==> src/rtl/branch_resolve_predict.sv <==
// ID-stage branch condition resolver with a PC-indexed BHT of saturating counters,
// mispredict detection against the carried prediction, and saturating branch statistics.
module branch_resolve_predict #(
    parameter int ISA_WIDTH = 32,
    parameter int BHT_DEPTH = 16,
    parameter int CNT_W     = 2,
    parameter int STAT_W    = 16
) (
    input  logic                 clk,
    input  logic                 rst_n,
    input  logic                 stall,
    input  logic [ISA_WIDTH-1:0] if_pc,
    output logic                 predict_taken,
    input  logic                 id_valid,
    input  logic                 id_branch,
    input  logic [ISA_WIDTH-1:0] id_pc,
    input  logic                 id_predicted_taken,
    input  logic [2:0]           condition_type,
    input  logic [ISA_WIDTH-1:0] read_data_1,
    input  logic [ISA_WIDTH-1:0] read_data_2,
    output logic                 condition_result,
    output logic                 mispredict,
    output logic [STAT_W-1:0]    branch_count,
    output logic [STAT_W-1:0]    mispredict_count
);
    localparam int IDX_W = $clog2(BHT_DEPTH);
    // Weakly-not-taken: MSB clear, all lower bits set (0 when CNT_W is 1).
    localparam int WEAK_NT_I = (1 << (CNT_W - 1)) - 1;
    localparam logic [CNT_W-1:0] WEAK_NT = WEAK_NT_I[CNT_W-1:0];

    function automatic logic [CNT_W-1:0] cnt_inc(input logic [CNT_W-1:0] c);
        return (&c) ? c : c + CNT_W'(1);
    endfunction

    function automatic logic [CNT_W-1:0] cnt_dec(input logic [CNT_W-1:0] c);
        return (c == '0) ? c : c - CNT_W'(1);
    endfunction

    function automatic logic [STAT_W-1:0] stat_inc(input logic [STAT_W-1:0] s);
        return (&s) ? s : s + STAT_W'(1);
    endfunction

    logic [CNT_W-1:0]  bht_q [BHT_DEPTH];
    logic [CNT_W-1:0]  bht_d [BHT_DEPTH];
    logic [STAT_W-1:0] branch_count_q, branch_count_d;
    logic [STAT_W-1:0] mispredict_count_q, mispredict_count_d;

    logic [IDX_W-1:0] if_idx, id_idx;
    logic             rs_neg, rs_zero, upd;
    logic             unused_pc_bits;

    assign if_idx  = if_pc[IDX_W+1:2];
    assign id_idx  = id_pc[IDX_W+1:2];
    assign rs_neg  = read_data_1[ISA_WIDTH-1];
    assign rs_zero = (read_data_1 == '0);
    assign unused_pc_bits = ^{if_pc[ISA_WIDTH-1:IDX_W+2], if_pc[1:0],
                              id_pc[ISA_WIDTH-1:IDX_W+2], id_pc[1:0]};

    always_comb begin
        condition_result = 1'b0;
        case (condition_type)
            3'b000: condition_result = (read_data_1 == read_data_2);
            3'b001: condition_result = (read_data_1 != read_data_2);
            3'b010: condition_result = rs_neg | rs_zero;
            3'b011: condition_result = ~rs_neg & ~rs_zero;
            3'b100: condition_result = rs_neg;
            3'b101: condition_result = ~rs_neg;
            3'b110: condition_result = 1'b1;
            default: condition_result = 1'b0;
        endcase
    end

    assign mispredict    = id_valid & id_branch & (condition_result != id_predicted_taken);
    assign upd           = id_valid & id_branch & ~stall;
    // Lookup reads the registered table only, so a same-index write shows next cycle.
    assign predict_taken = bht_q[if_idx][CNT_W-1];

    always_comb begin
        bht_d              = bht_q;
        branch_count_d     = branch_count_q;
        mispredict_count_d = mispredict_count_q;
        if (upd) begin
            bht_d[id_idx]  = condition_result ? cnt_inc(bht_q[id_idx]) : cnt_dec(bht_q[id_idx]);
            branch_count_d = stat_inc(branch_count_q);
            if (mispredict) begin
                mispredict_count_d = stat_inc(mispredict_count_q);
            end
        end
    end

    always_ff @(posedge clk) begin
        if (!rst_n) begin
            for (int i = 0; i < BHT_DEPTH; i++) begin
                bht_q[i] <= WEAK_NT;
            end
            branch_count_q     <= '0;
            mispredict_count_q <= '0;
        end else begin
            bht_q              <= bht_d;
            branch_count_q     <= branch_count_d;
            mispredict_count_q <= mispredict_count_d;
        end
    end

    assign branch_count     = branch_count_q;
    assign mispredict_count = mispredict_count_q;
endmodule

==> config.mk <==
export PLATFORM = ihp-sg13g2
export DESIGN_NAME = branch_resolve_predict
export DESIGN_NICKNAME = d
export VERILOG_FILES = /design/src/rtl/branch_resolve_predict.sv
export SDC_FILE = /design/constraint.sdc
export NUM_CORES = 1
export LEC_CHECK = 0
export ABC_AREA = 1
export BUFFER_PORTS_ARGS = -buffer_cell sg13g2_buf_2
export CAP_MARGIN = 20
export CORE_MARGIN = 18
export CORE_UTILIZATION = 45
export DETAILED_ROUTE_END_ITERATION = 12
export HOLD_SLACK_MARGIN = 0.08
export PLACE_DENSITY_LB_ADDON = 0.1
export SLEW_MARGIN = 20
export SYNTH_ARGS = -nofsm -noshare
export SYNTH_HDL_FRONTEND = slang
export SYNTH_SLANG_ARGS = --single-unit
==> constraint.sdc <==
create_clock -name clk -period 3.4 [get_ports clk]
set_clock_uncertainty 0.05 [all_clocks]
set_input_delay 0.68 -clock clk [delete_from_list [all_inputs] [get_ports clk]]
set_output_delay 0.68 -clock clk [all_outputs]
set_load 0.05 [all_outputs]
==> metrics.yaml <==
status:
  status: "complete, but fails checks"
  violations: "max-fanout violations"
synthesis:
  ys.warnings.count: 1
  yosysTopAreaCellShare_pct: 41.7
  yosys-top-cells-area: "dfrbpq_1, nor2_1, nand2_1"
  avgSynthCellArea_sq_um: 13.4
  ys.flop_type: "dfrbpq_1"
  synth_area_sq_mm: 0.00752
  ys_seq_area_share_pct: 41.7
  ys_ff_latch: 64
  post-synth-top-area-cell: "dfrbpq_1"
  syn_inst: 561
  synth.distinct_cells: 24
clock_network:
  clockBufferDepth: 2
  post_cts_resize_count: 0
  htreeDepth: 4
  cts_inserted_buffers: 17
  cts_sinks: 64
  cts_tree: "built"
  cts_setup_buffers: 0
  clock_latency_ps: 330
  cts_root_buffer: "buf_4"
  clkTransAtPathRegs_ps: 30
  holdBufCountCts: 0
die:
  core_region_area_sq_mm: 0.0160
  die_area_sq_mm: 0.0273
  die_h_microns: 165
  nWellTaps: 0
  die_w_microns: 165
  initial_utilization_pct: 46.9
  ios: 172
  num_rows: 33
grt:
  grt_pass1_wl_microns: 24100
  grt_max_degree: 17
  antenna_found_initial: 0
  grt_remaining_overflow: 0
  grt_pass1_vias: 4020
  grtUsageTotal_pct: 7.73
critical_path:
  crit_arrival_ps: 1960
  path_buf_inv: 2
  crit_fanout: 4
  critPathKind: "input pin to output port"
  crit_path_cell_trace: "buf_2 -> nor2_1 -> nand2_1 -> nor2_1 -> nand2_1 -> nor2_1 -> nor2b_1 -> o21ai_1 -> nand3_1 -> nand2_1 -> nand2_1 -> nor3_1 -> buf_2"
  rr_endpoint: "mispredict_count[8]"
  path_delay_family: "simple AND/OR/NAND/NOR gates"
  max_stage_delay_ps: 230
  r2r_slack_ps: 1120
  worstRegToRegCells: 15
  r2r_start: "mispredict_count[0]"
  cp-startpoint: "read_data_1[9]"
  crit_path_start_kind: "input pin"
  critPathRequiredTime_ps: 2670
  cpMostUsedCell: "nand2_1"
  critPathCaptureType: "output port"
  cp_slowest_cell: "nand3_1"
place:
  portBuffers: 115
  placed_cells: 744
  place_congestion: 0.487
  post-place-ws_ps: 680
  dp_hpwl_microns: 13100
routing:
  drt_iter0_drc: 217
  drc: 0
  num_vias: 3981
  via_per_inst: 5.23
  wirelength_microns: 15500
  post_drt_wl_per_cell_microns: 20.4
  drt_pass1_iterations: 4
  drtAntennaViolNets: 0
pwr:
  peakVddDrop_v: 0.00391
  p_per_area_mw_per_mm2: 186
  leakage_nw: 457
sta:
  worst_pin_slew_ps: 331
  period_needed_ps: 2690
  drv_slew: 0
  clock.fmax_ghz: 0.372
  rsz0062_at_grt: "no"
  setup_tns_ps: 0
  period_share_pct: 79.1
  worst_slack_ps: 710
  hold_viol: 0
  worst_hold_slack_ps: 270
  drv_fanout: 1
  slew_headroom_pct: 86.8
  setup_viol: 0
final_layout:
  drive_gt1_share_pct: 22.3
  nNetsFinal: 900
  diodes: 0
  areaGrowthSynthToFinish_pct: 24.8
  final_cells: 761
  fin_util_pct: 58.5
hold_path:
  hp-start: "mispredict_count[14]"
  hold_path_depth: 2
  worstHoldPathType: "flip-flop to flip-flop"
  whs_endpoint: "mispredict_count[14]"
job:
  maxCapViolCount: 0
## cell usage after synthesis (2+ instances only)
| cell type | n |
|---|---|
| a21oi_1 | 46 |
| a22oi_1 | 16 |
| and2_1 | 2 |
| buf_1 | 10 |
| buf_8 | 4 |
| dfrbpq_1 | 64 |
| inv_1 | 54 |
| nand2_1 | 80 |
| nand2_2 | 22 |
| nand2b_1 | 7 |
| nand3_1 | 33 |
| nand4_1 | 3 |
| nor2_1 | 90 |
| nor2_2 | 13 |
| nor2b_1 | 8 |
| nor3_1 | 14 |
| nor3_2 | 2 |
| nor4_1 | 3 |
| o21ai_1 | 46 |
| xnor2_1 | 40 |
## per-layer routing
layer	GRT usage (%)	up-vias	wire, microns
Metal1	-	2216	-
Metal2	19.6	1712	8330
Metal3	12.1	53	6780
Metal4	0.101	0	423
Metal5	0	-	0
## state kept, by name (all words and copies together), names as in the netlist
register,flops
bht_q,32
branch_count,16
mispredict_count,16
## per-stage QoR
stage / power, W / instance area [sq um]
2_1_floorplan: 0.00113 / 7980
3_3_place_gp: 0.00119 / 8990
3_5_place_dp: 0.00119 / 8990
4_1_cts: 0.00176 / 9390
5_1_grt: 0.00181 / 9390
6_report: 0.00174 / 9390
## worst register-to-register path, stage by stage (launching register included)
cell      delay, ps
dfrbpq_1        210
nand2_2          80
nor2_2           90
nand2_2          80
nor2_2           90
nand3_1         200
nor3_2          170
nand4_1         270
nor3_2          180
nand3_1         250
inv_4            70
nor2_2           80
buf_1           170
nand2_2          60
nand2_2          50
nor2_2           50
## cell usage in the layout, fill, tap and decap left out
| cell | n |
|---|---|
| a21oi_1 | 46 |
| a22oi_1 | 16 |
| and2_1 | 2 |
| and3_1 | 1 |
| buf_1 | 19 |
| buf_2 | 115 |
| buf_4 | 1 |
| buf_8 | 16 |
| dfrbpq_1 | 64 |
| inv_1 | 54 |
| inv_4 | 1 |
| nand2_1 | 80 |
| nand2_2 | 22 |
| nand2b_1 | 7 |
| nand3_1 | 33 |
| nand3b_1 | 1 |
| nand4_1 | 3 |
| nor2_1 | 90 |
| nor2_2 | 13 |
| nor2b_1 | 8 |
| nor3_1 | 14 |
| nor3_2 | 2 |
| nor4_1 | 3 |
| o21ai_1 | 46 |
| tiehi | 64 |
| xnor2_1 | 40 |
## logic make-up after synthesis
family	Yosys count	share of synthesized area (%)
and+or+nand+nor	279	30.8
xor gates and xnor gates	40	7.72
AOI/OAI and AO/OA	108	13.4
DFF	64	41.7
buffers and inverters	69	6.27
other	1	0.0965
## power breakdown
group | switching [W] | internal [W] | total [W]
Sequential | 0.00000489 | 0.00100 | 0.00101
Clock | 0.000205 | 0.000353 | 0.000559
Combinational | 0.000107 | 0.0000691 | 0.000176
Total | 0.000317 | 0.00143 | 0.00174
## worst max path at each step
stage / end / slack [ps] / depth (start not counted)
finish: mispredict / 710 / 13
floorplan: mispredict / 440 / 11
global placement: mispredict / 720 / 13
detailed placement: mispredict / 680 / 13
global route: mispredict / 520 / 13
CTS: mispredict / 670 / 13
## area by class of cell
| class | instances | area [sq um] |
|---|---|---|
| timing repair buffer | 134 | 1180 |
| multi-input combinational | 427 | 3910 |
| inverter | 55 | 305 |
| clock buffer | 17 | 392 |
| fill | 919 | 6660 |
| sequential | 64 | 3140 |
| tie | 64 | 464 |
Note: power is estimated with default switching activity, not from simulation.
